File: config.mk
export PLATFORM = asap7
export DESIGN_NAME = fetch_pc_reg
export DESIGN_NICKNAME = d
export VERILOG_FILES = /design/src/rtl/fetch_pc_reg.sv
export SDC_FILE = /design/constraint.sdc
export NUM_CORES = 1
export LEC_CHECK = 0
export BUFFER_PORTS_ARGS = -buffer_cell BUFx2_ASAP7_75t_R
export CAP_MARGIN = 20
export CORE_ASPECT_RATIO = 1.75
export CORE_MARGIN = 1.5
export CORE_UTILIZATION = 26
export CORNER = TC
export DETAILED_ROUTE_END_ITERATION = 8
export PLACE_DENSITY = 0.59
export SYNTH_ARGS = -nofsm -noshare
export SYNTH_HDL_FRONTEND = slang
export SYNTH_SLANG_ARGS = --single-unit
File: constraint.sdc
# times in ps, capacitances in fF
create_clock -name clk -period 580 [get_ports clk]
set_input_delay 58 -clock clk [delete_from_list [all_inputs] [get_ports clk]]
set_output_delay 58 -clock clk [all_outputs]
set_load 0.5 [all_outputs]
File: src/rtl/fetch_pc_reg.sv
// rtl/fetch_pc_reg.sv - fetch PC register and I-cache request sequencer
//
// Holds the fetch PC, issues one block-aligned request per fetch block,
// captures the block returned by the I-cache and presents it to decode
// together with per-slot PCs. Backend redirects override every other event.
//
// Ports:
//   clk, reset        clock, synchronous active-high reset
//   redirect_valid/pc backend redirect and its target
//   pc_nxt            next fetch PC chosen by the downstream selector
//   ireq_valid/addr   I-cache request (block aligned), ireq_ready accepts it
//   iresp_valid/data  single-cycle I-cache response, slot 0 in the LSBs
//   out_valid/ready   fetch block handshake towards decode
//   out_instr         captured block instructions
//   out_pc            PC of each slot (base + 4*i)
//   validF            slot valid mask (slots before the entry point masked)
//   pcF               sequential successor of each slot (base + 4*(i+1))

module fetch_pc_reg #(
    parameter int                 FETCH_WIDTH = 2,
    parameter int                 XLEN        = 64,
    parameter logic [XLEN-1:0]    PC_RESET    = XLEN'(64'h8000_0000)
) (
    input  logic                        clk,
    input  logic                        reset,
    input  logic                        redirect_valid,
    input  logic [XLEN-1:0]             redirect_pc,
    input  logic [XLEN-1:0]             pc_nxt,
    output logic                        ireq_valid,
    output logic [XLEN-1:0]             ireq_addr,
    input  logic                        ireq_ready,
    input  logic                        iresp_valid,
    input  logic [32*FETCH_WIDTH-1:0]   iresp_data,
    output logic                        out_valid,
    input  logic                        out_ready,
    output logic [32*FETCH_WIDTH-1:0]   out_instr,
    output logic [XLEN*FETCH_WIDTH-1:0] out_pc,
    output logic [FETCH_WIDTH-1:0]      validF,
    output logic [XLEN*FETCH_WIDTH-1:0] pcF
);

    localparam int              BLK_BYTES = 4 * FETCH_WIDTH;
    localparam logic [XLEN-1:0] OFF_MASK  = XLEN'(BLK_BYTES - 1);
    localparam logic [XLEN-1:0] SLOT_MASK = XLEN'(FETCH_WIDTH - 1);

    typedef enum logic [1:0] {
        ST_REQ,
        ST_WAIT,
        ST_HOLD
    } state_t;

    state_t                      state;
    logic [XLEN-1:0]             pc;
    // Set when the outstanding request belongs to a PC that has since been
    // redirected away from; its response must be thrown away.
    logic                        drop;
    logic [32*FETCH_WIDTH-1:0]   instr_q;

    logic [XLEN-1:0]             base;
    logic [XLEN-1:0]             slot_k;

    assign base   = pc & ~OFF_MASK;
    // Entry slot inside the block; works for FETCH_WIDTH == 1 (mask is 0).
    assign slot_k = (pc >> 2) & SLOT_MASK;

    assign ireq_addr  = base;
    // Held low in the reset cycle even if the pre-reset state was REQ.
    assign ireq_valid = (state == ST_REQ) && !reset;
    assign out_valid  = (state == ST_HOLD);
    assign out_instr  = instr_q;

    always_comb begin
        out_pc = '0;
        pcF    = '0;
        validF = '0;
        for (int i = 0; i < FETCH_WIDTH; i++) begin
            out_pc[i*XLEN +: XLEN] = base + XLEN'(4 * i);
            pcF[i*XLEN +: XLEN]    = base + XLEN'(4 * (i + 1));
            validF[i]              = out_valid && (XLEN'(i) >= slot_k);
        end
    end

    always_ff @(posedge clk) begin
        if (reset) begin
            pc      <= PC_RESET;
            state   <= ST_REQ;
            drop    <= 1'b0;
            instr_q <= '0;
        end else begin
            case (state)
                ST_REQ: begin
                    if (redirect_valid) begin
                        pc <= redirect_pc;
                        // The old-PC request still goes out if accepted this
                        // cycle, so its response has to be discarded.
                        if (ireq_ready) begin
                            drop  <= 1'b1;
                            state <= ST_WAIT;
                        end
                    end else if (ireq_ready) begin
                        state <= ST_WAIT;
                    end
                end

                ST_WAIT: begin
                    if (redirect_valid) begin
                        pc <= redirect_pc;
                        if (iresp_valid) begin
                            // Response arriving now is for the old PC: the
                            // request is retired, nothing left to drop.
                            drop  <= 1'b0;
                            state <= ST_REQ;
                        end else begin
                            drop <= 1'b1;
                        end
                    end else if (iresp_valid) begin
                        if (drop) begin
                            drop  <= 1'b0;
                            state <= ST_REQ;
                        end else begin
                            instr_q <= iresp_data;
                            state   <= ST_HOLD;
                        end
                    end
                end

                ST_HOLD: begin
                    // Redirect wins over a same-cycle decode handshake.
                    if (redirect_valid) begin
                        pc    <= redirect_pc;
                        state <= ST_REQ;
                    end else if (out_ready) begin
                        pc    <= pc_nxt;
                        state <= ST_REQ;
                    end
                end

                default: begin
                    state <= ST_REQ;
                end
            endcase
        end
    end

endmodule

==> metrics.txt, run 1 <==
# TYPE chip_impl_metric gauge
chip_impl_info{name="run_status",value="finished, final reports clean"} 1
chip_impl_metric{name="wl_per_cell",unit="um"} 2.618
chip_impl_metric{name="holdBufCountCts",unit=""} 0
chip_impl_metric{name="timing.critical_path.arrival",unit="ps"} 443
chip_impl_metric{name="post_synth.cell_area_avg",unit="um^2"} 0.1070
chip_impl_info{name="cts_tree",value="done"} 1
chip_impl_metric{name="route.detailed.drc",unit=""} 0
chip_impl_metric{name="cts.htree.levels",unit=""} 4
chip_impl_metric{name="worst-r2r-setup-slack",unit="ps"} 196
chip_impl_info{name="endpoint_kind",value="output port"} 1
chip_impl_metric{name="slew_headroom",unit="%"} 31.20
chip_impl_metric{name="drt.antenna.violating_nets",unit=""} 0
chip_impl_info{name="crit_path_end",value="pcF[116]"} 1
chip_impl_metric{name="numCtsBuffers",unit=""} 17
chip_impl_metric{name="design.portCount",unit=""} 586
chip_impl_metric{name="post_cts_resize_count",unit=""} 0
chip_impl_metric{name="synth_top_area_share",unit="%"} 29.75
chip_impl_metric{name="clk_pin_slew_worst_paths",unit="ps"} 13
chip_impl_metric{name="drt_pass1_iterations",unit=""} 4
chip_impl_metric{name="detailroute.wirelength.m3",unit="um"} 1820
chip_impl_metric{name="vias",unit=""} 10790
chip_impl_info{name="post-synth-top-count-cell",value="BUFx2"} 1
chip_impl_metric{name="floorplan.die.width",unit="um"} 19.67
chip_impl_metric{name="grt_util_overall",unit="%"} 8.104
chip_impl_metric{name="core_area",unit="um^2"} 480.5
chip_impl_metric{name="power_density",unit="nW/um^2"} 5287
chip_impl_metric{name="final.setup.tns",unit="ps"} 0
chip_impl_metric{name="grt-ovfl-total",unit=""} 0
chip_impl_info{name="synth_top_area_cells",value="DFFHQNx1 30%, BUFx2 19%, OA211x2 12%"} 1
chip_impl_info{name="cts-root-buf",value="BUFx8"} 1
chip_impl_metric{name="fin_crit",unit="ps"} 500.6
chip_impl_info{name="critical_path.reg2reg.startpoint",value="state[1]$_SDFFE_PP0P_"} 1
chip_impl_metric{name="synth_cells",unit=""} 1182
chip_impl_info{name="hold_start",value="reset"} 1
chip_impl_metric{name="vdd.ir_drop.worst",unit="mV"} 2.261
chip_impl_metric{name="slew_viol_final",unit=""} 0
chip_impl_info{name="yosys.area.top_type",value="DFFHQNx1"} 1
chip_impl_metric{name="cap_violations",unit=""} 0
chip_impl_metric{name="die_height",unit="um"} 32.17
chip_impl_metric{name="detailroute.wirelength.m4",unit="um"} 712
chip_impl_metric{name="endpoint_required_time_on_the_critical_path",unit="ps"} 522
chip_impl_metric{name="filler_cell_count_in_the_final_layout",unit=""} 2361
chip_impl_metric{name="syn-cell-area",unit="um^2"} 126.4
chip_impl_metric{name="port_bufs",unit=""} 566
chip_impl_metric{name="hold_violations",unit=""} 0
chip_impl_info{name="timing.critical_path.from",value="pc[7]$_SDFFE_PP0P_"} 1
chip_impl_info{name="timing.rr.end",value="pc[9]$_SDFFE_PP0P_"} 1
chip_impl_info{name="setup.worst_path.class",value="reg -> out"} 1
chip_impl_metric{name="synth-async-reset-ratio",unit="%"} 0
chip_impl_metric{name="timing.final.crit_share",unit="%"} 86.31
chip_impl_metric{name="tightest_slew",unit="ps"} 220.2
chip_impl_metric{name="synth-seq-area-share",unit="%"} 29.75
chip_impl_metric{name="post_place_worst_slack",unit="ps"} 162.9
chip_impl_info{name="critical_path.startpoint_type",value="flop"} 1
chip_impl_metric{name="critical-path-max-stage-delay",unit="ps"} 69
chip_impl_metric{name="r2r_cells",unit=""} 6
chip_impl_info{name="crit_path_cell_trace",value="OR4x1 -> OR3x1 -> OR4x1 -> OR3x1 -> XNOR2x1 -> BUFx2"} 1
chip_impl_metric{name="initial_utilization",unit="%"} 26.31
chip_impl_metric{name="final_core_density",unit="%"} 33.12
chip_impl_metric{name="post-cts-setup-buffer-count",unit=""} 0
chip_impl_metric{name="core.rowCount",unit=""} 107
chip_impl_metric{name="seqCellArea",unit="um^2"} 37.62
chip_impl_metric{name="critical_path_fanout_max",unit=""} 12
chip_impl_info{name="synthFlopType",value="DFFHQNx1"} 1
chip_impl_metric{name="cts_num_sinks",unit=""} 129
chip_impl_metric{name="drive_above_1_share",unit="%"} 58.39
chip_impl_metric{name="post-route-worst-setup-slack",unit="ps"} 79.39
chip_impl_metric{name="fmax",unit="MHz"} 1998
chip_impl_metric{name="post_synthesis_cell_type_count",unit=""} 29
chip_impl_metric{name="num_antenna_cells",unit=""} 0
chip_impl_metric{name="grt_start_max_net_pins",unit=""} 67
chip_impl_metric{name="cts_buffer_depth",unit=""} 2
chip_impl_info{name="yosys-top-cells-count",value="324 x BUFx2, 141 x INVx1, 129 x DFFHQNx1"} 1
chip_impl_metric{name="ys_seq_elements",unit=""} 129
chip_impl_info{name="grt_setup_unrepaired",value="false"} 1
chip_impl_metric{name="yosys_warnings",unit=""} 1
chip_impl_metric{name="dr.first_iter.drc_count",unit=""} 179
chip_impl_metric{name="place.gp.congestion",unit=""} 0.5632
chip_impl_info{name="timing.critical_path.slowest_stage_cell",value="OR3x1"} 1
chip_impl_metric{name="design.die.area",unit="um^2"} 632.7
chip_impl_metric{name="wirelength",unit="um"} 4430
chip_impl_metric{name="finalNetCount",unit=""} 1663
chip_impl_metric{name="wire_length_of_the_first_global_routing_pass",unit="um"} 6303
chip_impl_metric{name="vias_per_cell",unit=""} 6.377
chip_impl_info{name="hold_path_class",value="in -> reg"} 1
chip_impl_metric{name="m2_length",unit="um"} 1623
chip_impl_metric{name="number_of_global_route_vias_before_repair",unit=""} 10080
chip_impl_metric{name="multiInputGateArea",unit="um^2"} 58.77
chip_impl_metric{name="insertion_delay_to_the_later_sink_of_the_worst_skew_pair",unit="ps"} 79
chip_impl_metric{name="total_leakage_power",unit="nW"} 151.6
chip_impl_metric{name="clock_skew",unit="ps"} 6.233
chip_impl_metric{name="report.final.setup_viol",unit=""} 0
chip_impl_metric{name="flow.area_growth_from_synthesis",unit="%"} 25.89
chip_impl_metric{name="dpl.hpwl",unit="um"} 3712
-- cell families (layout without fill, tap and decap cells) --
family | after synthesis | count (layout) | synth area share, %
compound gates | 234 | 234 | 19.97
xor+xnor | 23 | 23 | 2.941
buf+inv | 467 | 750 | 23.70
flops | 129 | 129 | 29.75
other cells | 2 | 15 | 0.06920
simple gates | 327 | 327 | 23.56
-- worst min path at each step --
stage | endpoint | slack, ps | depth (start not counted)
detailed placement | drop$_SDFFE_PP0P_ | 79 | 2
global route | state[0]$_SDFFE_PP0P_ | 2 | 3
global placement | drop$_SDFFE_PP0P_ | 79 | 2
CTS | state[0]$_SDFFE_PP0P_ | 2 | 3
floorplan | pc[31]$_SDFFE_PP1P_ | 64 | 1
finish | pc[31]$_SDFFE_PP1P_ | 6 | 2
-- cells in the final DEF (no fill, tap or decap), drive strengths merged --
cell | netlist | layout
BUF | 326 | 599
INV | 141 | 151
DFFHQN | 129 | 129
NAND2 | 128 | 128
OA211 | 128 | 128
AND2 | 73 | 73
AO21 | 67 | 67
OR3 | 38 | 38
OR4 | 32 | 32
XNOR2 | 22 | 22
NOR2 | 15 | 15
OR2 | 14 | 14
AOI21 | 14 | 14
OA21 | 14 | 14
OR5 | 13 | 13
TIELO | 1 | 13
AND3 | 8 | 8
OAI21 | 7 | 7
AOI22 | 3 | 3
NOR3 | 2 | 2
AND4 | 2 | 2
TIEHI | 1 | 2
NAND3 | 1 | 1
AND5 | 1 | 1
OA22 | 1 | 1
XOR2 | 1 | 1
-- per-stage QoR --
step	instance area [um^2]	cells	hold WS (ps)	total power, W
2_1_floorplan	127.0	1195	63.73	0.0004199
3_3_place_gp	151.9	1660	79.07	0.0004740
3_5_place_dp	151.9	1660	78.95	0.0004746
4_1_cts	159.2	1692	2.323	0.0008497
5_1_grt	159.2	1692	1.624	0.0008679
6_report	159.2	1692	5.900	0.0008415
-- power by group --
part / internal, W / switching [W]
combinational: 0.0000958 / 0.0000643
clock: 0.000240 / 0.000135
sequential: 0.000284 / 0.0000221
total: 0.000619 / 0.000222
-- routing by layer --
| layer | up-vias | global-route usage (%) |
|---|---|---|
| M1 | 4162 | - |
| M2 | 5490 | 17.12 |
| M3 | 906 | 14.21 |
| M4 | 230 | 5.491 |
| M5 | 2 | 3.362 |
| M6 | 0 | 0 |
| M7 | - | 0 |
-- state kept, by name (all words and copies together) (netlist names) --
signal / flops
pc: 62
out_instr: 64
state: 2
drop: 1
-- worst max-delay path, delay by kind of cell, from the launching register on --
family | cells | cell delay [ps]
flip-flops | 1 | 68
XOR/XNOR | 1 | 24
buffers and inverters | 1 | 21
AND/OR/NAND/NOR | 4 | 243
-- final cells by class --
| class | count | area share [%] |
|---|---|---|
| clock buffer | 22 | 4.012 |
| clock inverter | 10 | 0.5313 |
| tie | 15 | 0.4122 |
| multi-input combinational | 584 | 36.93 |
| tap | 214 | 3.921 |
| timing repair buffer | 577 | 26.68 |
| sequential | 129 | 23.64 |
| inverter | 141 | 3.884 |
(Power assumes the default switching activity.)
==> run 2: changes to the inputs <==
REMOVE_ABC_BUFFERS = 1   (was unset)
==> metrics.txt, run 2 (same netlist as run 1, synthesis figures left out) <==
# TYPE chip_impl_metric gauge
chip_impl_info{name="run_status",value="finished, final reports clean"} 1
chip_impl_metric{name="total_leakage_power",unit="nW"} 152.7
chip_impl_metric{name="cap_violations",unit=""} 0
chip_impl_info{name="timing.rr.end",value="pc[16]$_SDFFE_PP0P_"} 1
chip_impl_metric{name="whs",unit="ps"} 7.467
chip_impl_metric{name="m4_usage",unit="%"} 7.176
chip_impl_metric{name="critical_path_fanout_max",unit=""} 12
chip_impl_metric{name="core.rowCount",unit=""} 107
chip_impl_metric{name="place.gp.congestion",unit=""} 0.5706
chip_impl_metric{name="design.die.area",unit="um^2"} 632.7
chip_impl_metric{name="report.final.setup_viol",unit=""} 0
chip_impl_metric{name="clk_pin_slew_worst_paths",unit="ps"} 13
chip_impl_info{name="cts_tree",value="done"} 1
chip_impl_metric{name="slew_viol_final",unit=""} 0
chip_impl_metric{name="drt.antenna.violating_nets",unit=""} 0
chip_impl_info{name="endpoint_kind",value="output port"} 1
chip_impl_metric{name="initial_utilization",unit="%"} 26.31
chip_impl_metric{name="place_inst",unit=""} 1659
chip_impl_metric{name="filler_cell_count_in_the_final_layout",unit=""} 2305
chip_impl_metric{name="tightest_slew",unit="ps"} 277.1
chip_impl_metric{name="insertion_delay_to_the_later_sink_of_the_worst_skew_pair",unit="ps"} 81
chip_impl_metric{name="drive_above_1_share",unit="%"} 58.36
chip_impl_metric{name="wirelength",unit="um"} 4751
chip_impl_info{name="critical_path.reg2reg.startpoint",value="state[1]$_SDFFE_PP0P_"} 1
chip_impl_metric{name="dr.first_iter.drc_count",unit=""} 193
chip_impl_info{name="crit_path_cell_trace",value="OR4x1 -> OR3x1 -> OR4x1 -> OR3x1 -> XNOR2x1 -> BUFx2"} 1
chip_impl_info{name="timing.critical_path.slowest_stage_cell",value="DFFHQNx1"} 1
chip_impl_metric{name="flow.area_growth_from_synthesis",unit="%"} 26.61
chip_impl_metric{name="vias",unit=""} 11010
chip_impl_metric{name="timing.critical_path.arrival",unit="ps"} 447
chip_impl_info{name="hold_start",value="redirect_valid"} 1
chip_impl_metric{name="min_delay_path_depth",unit=""} 3
chip_impl_metric{name="core_area",unit="um^2"} 480.5
chip_impl_info{name="commonest_non_fill_non_tap_cell_in_the_layout",value="BUFx2"} 1
chip_impl_metric{name="floorplan.die.width",unit="um"} 19.67
chip_impl_metric{name="fmax",unit="MHz"} 1979
chip_impl_metric{name="largest_register_ff_count",unit=""} 64
chip_impl_metric{name="overall_power",unit="W"} 0.0008896
chip_impl_metric{name="finalNetCount",unit=""} 1664
chip_impl_metric{name="m2_length",unit="um"} 1690
chip_impl_metric{name="wl_per_cell",unit="um"} 2.810
chip_impl_metric{name="die_height",unit="um"} 32.17
chip_impl_metric{name="worst-r2r-setup-slack",unit="ps"} 213
chip_impl_metric{name="place_area",unit="um^2"} 151.8
chip_impl_metric{name="power_density",unit="nW/um^2"} 5558
chip_impl_metric{name="post_cts_resize_count",unit=""} 0
chip_impl_info{name="hold_path_class",value="in -> reg"} 1
chip_impl_metric{name="m3_usage",unit="%"} 15.86
chip_impl_metric{name="final.setup.tns",unit="ps"} 0
chip_impl_metric{name="use_m2",unit="%"} 17.18
chip_impl_metric{name="grt_start_max_net_pins",unit=""} 102
chip_impl_metric{name="cts_buffer_depth",unit=""} 2
chip_impl_metric{name="fin_crit",unit="ps"} 505.4
chip_impl_info{name="cts-root-buf",value="BUFx8"} 1
chip_impl_info{name="grt_most_used_layer",value="M2"} 1
chip_impl_info{name="critical_path.startpoint_type",value="flop"} 1
chip_impl_info{name="setup.worst_path.class",value="reg -> out"} 1
chip_impl_metric{name="critical-path-max-stage-delay",unit="ps"} 70
chip_impl_metric{name="grt_util_overall",unit="%"} 8.662
chip_impl_metric{name="route.detailed.drc",unit=""} 0
chip_impl_metric{name="r2r_cells",unit=""} 6
chip_impl_metric{name="port_bufs",unit=""} 566
chip_impl_metric{name="num_antenna_cells",unit=""} 0
chip_impl_metric{name="cts.htree.levels",unit=""} 4
chip_impl_metric{name="detailroute.wirelength.m4",unit="um"} 897
chip_impl_info{name="grt_setup_unrepaired",value="false"} 1
chip_impl_metric{name="number_of_global_route_vias_before_repair",unit=""} 10340
chip_impl_info{name="timing.critical_path.from",value="pc[8]$_SDFFE_PP0P_"} 1
chip_impl_metric{name="slew_headroom",unit="%"} 13.41
chip_impl_metric{name="hold_violations",unit=""} 0
chip_impl_metric{name="final-instance-count-excl-fill",unit=""} 1691
chip_impl_info{name="timing.hold.worst_endpoint",value="state[1]$_SDFFE_PP0P_"} 1
chip_impl_info{name="layout.cells.most_common_list",value="569 x BUFx2, 140 x INVx1, 129 x DFFHQNx1"} 1
chip_impl_metric{name="design.portCount",unit=""} 586
chip_impl_metric{name="dpl.hpwl",unit="um"} 3868
chip_impl_metric{name="clock_skew",unit="ps"} 7.109
chip_impl_metric{name="numCtsBuffers",unit=""} 17
chip_impl_metric{name="cts_num_sinks",unit=""} 129
chip_impl_metric{name="detailroute.wirelength.m3",unit="um"} 1992
chip_impl_metric{name="endpoint_required_time_on_the_critical_path",unit="ps"} 522
chip_impl_metric{name="grt-ovfl-total",unit=""} 0
chip_impl_metric{name="timing.final.crit_share",unit="%"} 87.13
chip_impl_metric{name="vias_per_cell",unit=""} 6.512
chip_impl_metric{name="wire_length_of_the_first_global_routing_pass",unit="um"} 6654
chip_impl_metric{name="drt_pass1_iterations",unit=""} 4
chip_impl_metric{name="vdd.ir_drop.worst",unit="mV"} 2.609
chip_impl_metric{name="final_design_area_no_fill",unit="um^2"} 160.1
## run 2: cell count changes in the layout (fill, tap and decap cells not counted), sizes merged
| cell | change |
|---|---|
| INV | -8 |
| BUF | +7 |
## run 2: cell type report
class	instances	area (um^2)	area share, %
repair buffers	578	42.52	26.56
multi-input cells	584	58.77	36.72
clock buffers	28	7.859	4.910
tie cells	15	0.6561	0.4099
flip-flops and latches	129	37.62	23.50
well taps	214	6.240	3.899
inverters	141	6.182	3.862
clock inverters	2	0.2187	0.1366
## run 2: stage by stage
step                      util (%)  setup slack [ps]
after global placement       31.60             160.1
after CTS                    33.31             68.70
after floorplan                  -            -58.50
after global routing         33.31             55.72
final                        33.31             74.64
after detailed placement     31.60             158.9
## run 2: worst max path at each step
stage | endpoint | slack [ps] | depth (start not counted)
after global routing | pcF[116] | 56 | 6
after CTS | pcF[116] | 69 | 6
after global placement | pcF[116] | 160 | 6
after detailed placement | pcF[116] | 159 | 6
final | pcF[116] | 75 | 6
after floorplan | pc[31]$_SDFFE_PP1P_ | -58 | 5
## run 2: per-layer routing
metal	up-vias	share of wire (%)
M1	4161	-
M2	5719	36
M3	976	42
M4	152	19
M5	4	3.5
M6	0	0.084
M7	-	0
## run 2: worst max-delay path, delay by kind of cell, from the launching register on
kind / cells / cell delay [ps]
and+or+nand+nor: 4 / 245
xor gates and xnor gates: 1 / 24
buffers and inverters: 1 / 20
DFF: 1 / 70
## run 2: timing repair
item / 4_1_cts / 5_1_grt
setup buffers: 0 / 0
hold endpoints to repair: 3 / 0
hold buffers: 2 / 0
## run 2: report_power, final
part	switching [W]	total [W]	internal, W
sequential	0.0000232	0.000307	0.000284
combinational	0.0000659	0.000163	0.0000966
clock	0.000132	0.000420	0.000288
==> run 3: changes to the inputs <==
CORE_ASPECT_RATIO = unset   (was 1.75)
REMOVE_ABC_BUFFERS = unset   (was 1)
==> metrics.txt, run 3 (same netlist as run 1, synthesis figures left out) <==
# TYPE chip_impl_metric gauge
chip_impl_metric{name="final.setup.tns",unit="ps"} 0
chip_impl_metric{name="dr.first_iter.drc_count",unit=""} 202
chip_impl_metric{name="slew_viol_final",unit=""} 0
chip_impl_metric{name="vias_per_cell",unit=""} 6.751
chip_impl_metric{name="route.detailed.drc",unit=""} 0
chip_impl_metric{name="largest_register_ff_count",unit=""} 64
chip_impl_metric{name="drt_pass1_iterations",unit=""} 4
chip_impl_metric{name="cts_num_sinks",unit=""} 129
chip_impl_metric{name="post-cts-setup-buffer-count",unit=""} 0
chip_impl_metric{name="cts.htree.levels",unit=""} 4
chip_impl_metric{name="power.share.sequential",unit="%"} 35.1
chip_impl_metric{name="wirelength",unit="um"} 4550
chip_impl_metric{name="dpl.hpwl",unit="um"} 3675
chip_impl_info{name="hold_start",value="iresp_data[17]"} 1
chip_impl_metric{name="p_clk_share",unit="%"} 46.3
chip_impl_info{name="hold_path_class",value="in -> reg"} 1
chip_impl_info{name="timing.critical_path.slowest_stage_cell",value="DFFHQNx1"} 1
chip_impl_metric{name="seqCellArea",unit="um^2"} 37.62
chip_impl_metric{name="critical-path-max-stage-delay",unit="ps"} 68
chip_impl_info{name="layout.cells.most_common_list",value="584 x BUFx2, 140 x INVx1, 129 x DFFHQNx1"} 1
chip_impl_metric{name="multiInputGateArea",unit="um^2"} 58.77
chip_impl_metric{name="core_area",unit="um^2"} 481.8
chip_impl_metric{name="initial_utilization",unit="%"} 26.24
chip_impl_metric{name="post_place_worst_slack",unit="ps"} 163.9
chip_impl_metric{name="wl_per_cell",unit="um"} 2.754
chip_impl_metric{name="design.die.area",unit="um^2"} 627.5
chip_impl_info{name="endpoint_kind",value="output port"} 1
chip_impl_metric{name="fin_crit",unit="ps"} 509.7
chip_impl_metric{name="tightest_slew",unit="ps"} 276.9
chip_impl_info{name="timing.critical_path.from",value="pc[8]$_SDFFE_PP0P_"} 1
chip_impl_metric{name="die_height",unit="um"} 25.05
chip_impl_metric{name="use_m2",unit="%"} 16.28
chip_impl_metric{name="vdd.ir_drop.worst",unit="mV"} 2.113
chip_impl_metric{name="comb_power_share",unit="%"} 18.6
chip_impl_metric{name="grt_util_overall",unit="%"} 8.314
chip_impl_metric{name="num_antenna_cells",unit=""} 0
chip_impl_metric{name="post-route-worst-setup-slack",unit="ps"} 70.29
chip_impl_info{name="grt_most_used_layer",value="M2"} 1
chip_impl_info{name="setup.worst_path.class",value="reg -> out"} 1
chip_impl_metric{name="place.gp.congestion",unit=""} 0.5648
chip_impl_metric{name="design.portCount",unit=""} 586
chip_impl_metric{name="total_leakage_power",unit="nW"} 152.7
chip_impl_info{name="run_status",value="finished, final reports clean"} 1
chip_impl_metric{name="hold_violations",unit=""} 0
chip_impl_metric{name="drt.antenna.violating_nets",unit=""} 0
chip_impl_metric{name="power_report.internal_total",unit="W"} 0.0006316
chip_impl_metric{name="grt-ovfl-total",unit=""} 0
chip_impl_metric{name="grt_start_max_net_pins",unit=""} 129
chip_impl_metric{name="critical_path_fanout_max",unit=""} 12
chip_impl_info{name="critical_path.startpoint_type",value="flop"} 1
chip_impl_metric{name="power_density",unit="nW/um^2"} 5457
chip_impl_metric{name="cap_violations",unit=""} 0
chip_impl_metric{name="cts_buffer_depth",unit=""} 2
chip_impl_info{name="cts_tree",value="done"} 1
chip_impl_metric{name="timing.critical_path.arrival",unit="ps"} 452
chip_impl_info{name="grt_setup_unrepaired",value="false"} 1
chip_impl_metric{name="fmax",unit="MHz"} 1962
chip_impl_info{name="cts-root-buf",value="BUFx8"} 1
chip_impl_metric{name="floorplan.die.width",unit="um"} 25.05
chip_impl_metric{name="port_bufs",unit=""} 566
chip_impl_metric{name="net_sw_power",unit="W"} 0.0002404
chip_impl_metric{name="m4_usage",unit="%"} 6.329
chip_impl_metric{name="clock_skew",unit="ps"} 12.04
chip_impl_metric{name="clk_pin_slew_worst_paths",unit="ps"} 14
chip_impl_metric{name="endpoint_required_time_on_the_critical_path",unit="ps"} 522
chip_impl_info{name="critical_path.reg2reg.startpoint",value="state[1]$_SDFFE_PP0P_"} 1
chip_impl_metric{name="flow.area_growth_from_synthesis",unit="%"} 26.41
chip_impl_metric{name="report.final.setup_viol",unit=""} 0
chip_impl_metric{name="filler_cell_count_in_the_final_layout",unit=""} 2260
chip_impl_metric{name="numCtsBuffers",unit=""} 17
chip_impl_metric{name="number_of_global_route_vias_before_repair",unit=""} 10200
chip_impl_info{name="commonest_non_fill_non_tap_cell_in_the_layout",value="BUFx2"} 1
chip_impl_metric{name="finalNetCount",unit=""} 1675
chip_impl_metric{name="timing.final.crit_share",unit="%"} 87.88
chip_impl_metric{name="core.rowCount",unit=""} 81
chip_impl_metric{name="switching_share",unit="%"} 27.57
chip_impl_metric{name="drive_above_1_share",unit="%"} 58.72
chip_impl_metric{name="vias",unit=""} 11150
chip_impl_metric{name="slew_headroom",unit="%"} 13.47
chip_impl_metric{name="m3_usage",unit="%"} 14.80
chip_impl_metric{name="insertion_delay_to_the_later_sink_of_the_worst_skew_pair",unit="ps"} 85
chip_impl_info{name="crit_path_cell_trace",value="OR4x1 -> OR3x1 -> OR4x1 -> OR3x1 -> XNOR2x1 -> BUFx2"} 1
chip_impl_metric{name="wire_length_of_the_first_global_routing_pass",unit="um"} 6269
## run 3: layout make-up
cell class	count	share of cell area, %
clock buffer	20	3.996
clock inverter	12	1.359
timing repair buffer	589	27.10
sequential	129	23.54
multi-input combinational	584	36.78
tie	15	0.4105
inverter	141	3.868
tap	162	2.956
## run 3: per-layer routing
layer | wire, um | vias up | part of all wire (%)
M1 | - | 4186 | -
M2 | 1601 | 5696 | 35
M3 | 1878 | 943 | 41
M4 | 723 | 323 | 16
M5 | 345 | 4 | 7.6
M6 | 0 | 0 | 0
M7 | 0 | - | 0
## run 3: per-stage QoR
step           instances   power, W  instance area [um^2]  hold slack [ps]  utilization (%)
2_1_floorplan       1195  0.0004199                 127.0            63.73                -
5_1_grt             1652  0.0009019                 159.8          0.03263            33.17
4_1_cts             1637  0.0008802                 158.7           0.9975            32.94
6_report            1652  0.0008722                 159.8            6.837            33.17
3_3_place_gp        1602  0.0004752                 149.9            78.14            31.12
3_5_place_dp        1602  0.0004756                 149.9            79.42            31.12
## run 3: final timing paths
path,endpoint,slack (ps),cells after the start
max,pcF[116],70,6
min,out_instr[17]$_SDFFE_PP0P_,7,2
max reg2reg,pc[30]$_SDFFE_PP0P_,211,6
min reg2reg,drop$_SDFFE_PP0P_,80,2
## run 3: power by group through the flow
stage / Combinational [W] / Clock, W / Sequential [W]
after floorplan: 0.000114 / 0 / 0.000306
after global placement: 0.000162 / 0 / 0.000313
after detailed placement: 0.000162 / 0 / 0.000313
after CTS: 0.000163 / 0.000411 / 0.000306
after global routing: 0.000173 / 0.000422 / 0.000307
final: 0.000163 / 0.000404 / 0.000306
## run 3: what timing repair did
item / in CTS / in global routing
hold buffers: 3 / 15
hold endpoints to repair: 3 / 15
endpoints found under the setup margin: 0 / 0
resized for setup: 0 / 0
## run 3: critical path: cells and delay by family, from the launching register on
kind / cells / cell delay (ps)
flops: 1 / 68
simple gates: 4 / 243
buf+inv: 1 / 21
xor+xnor: 1 / 24
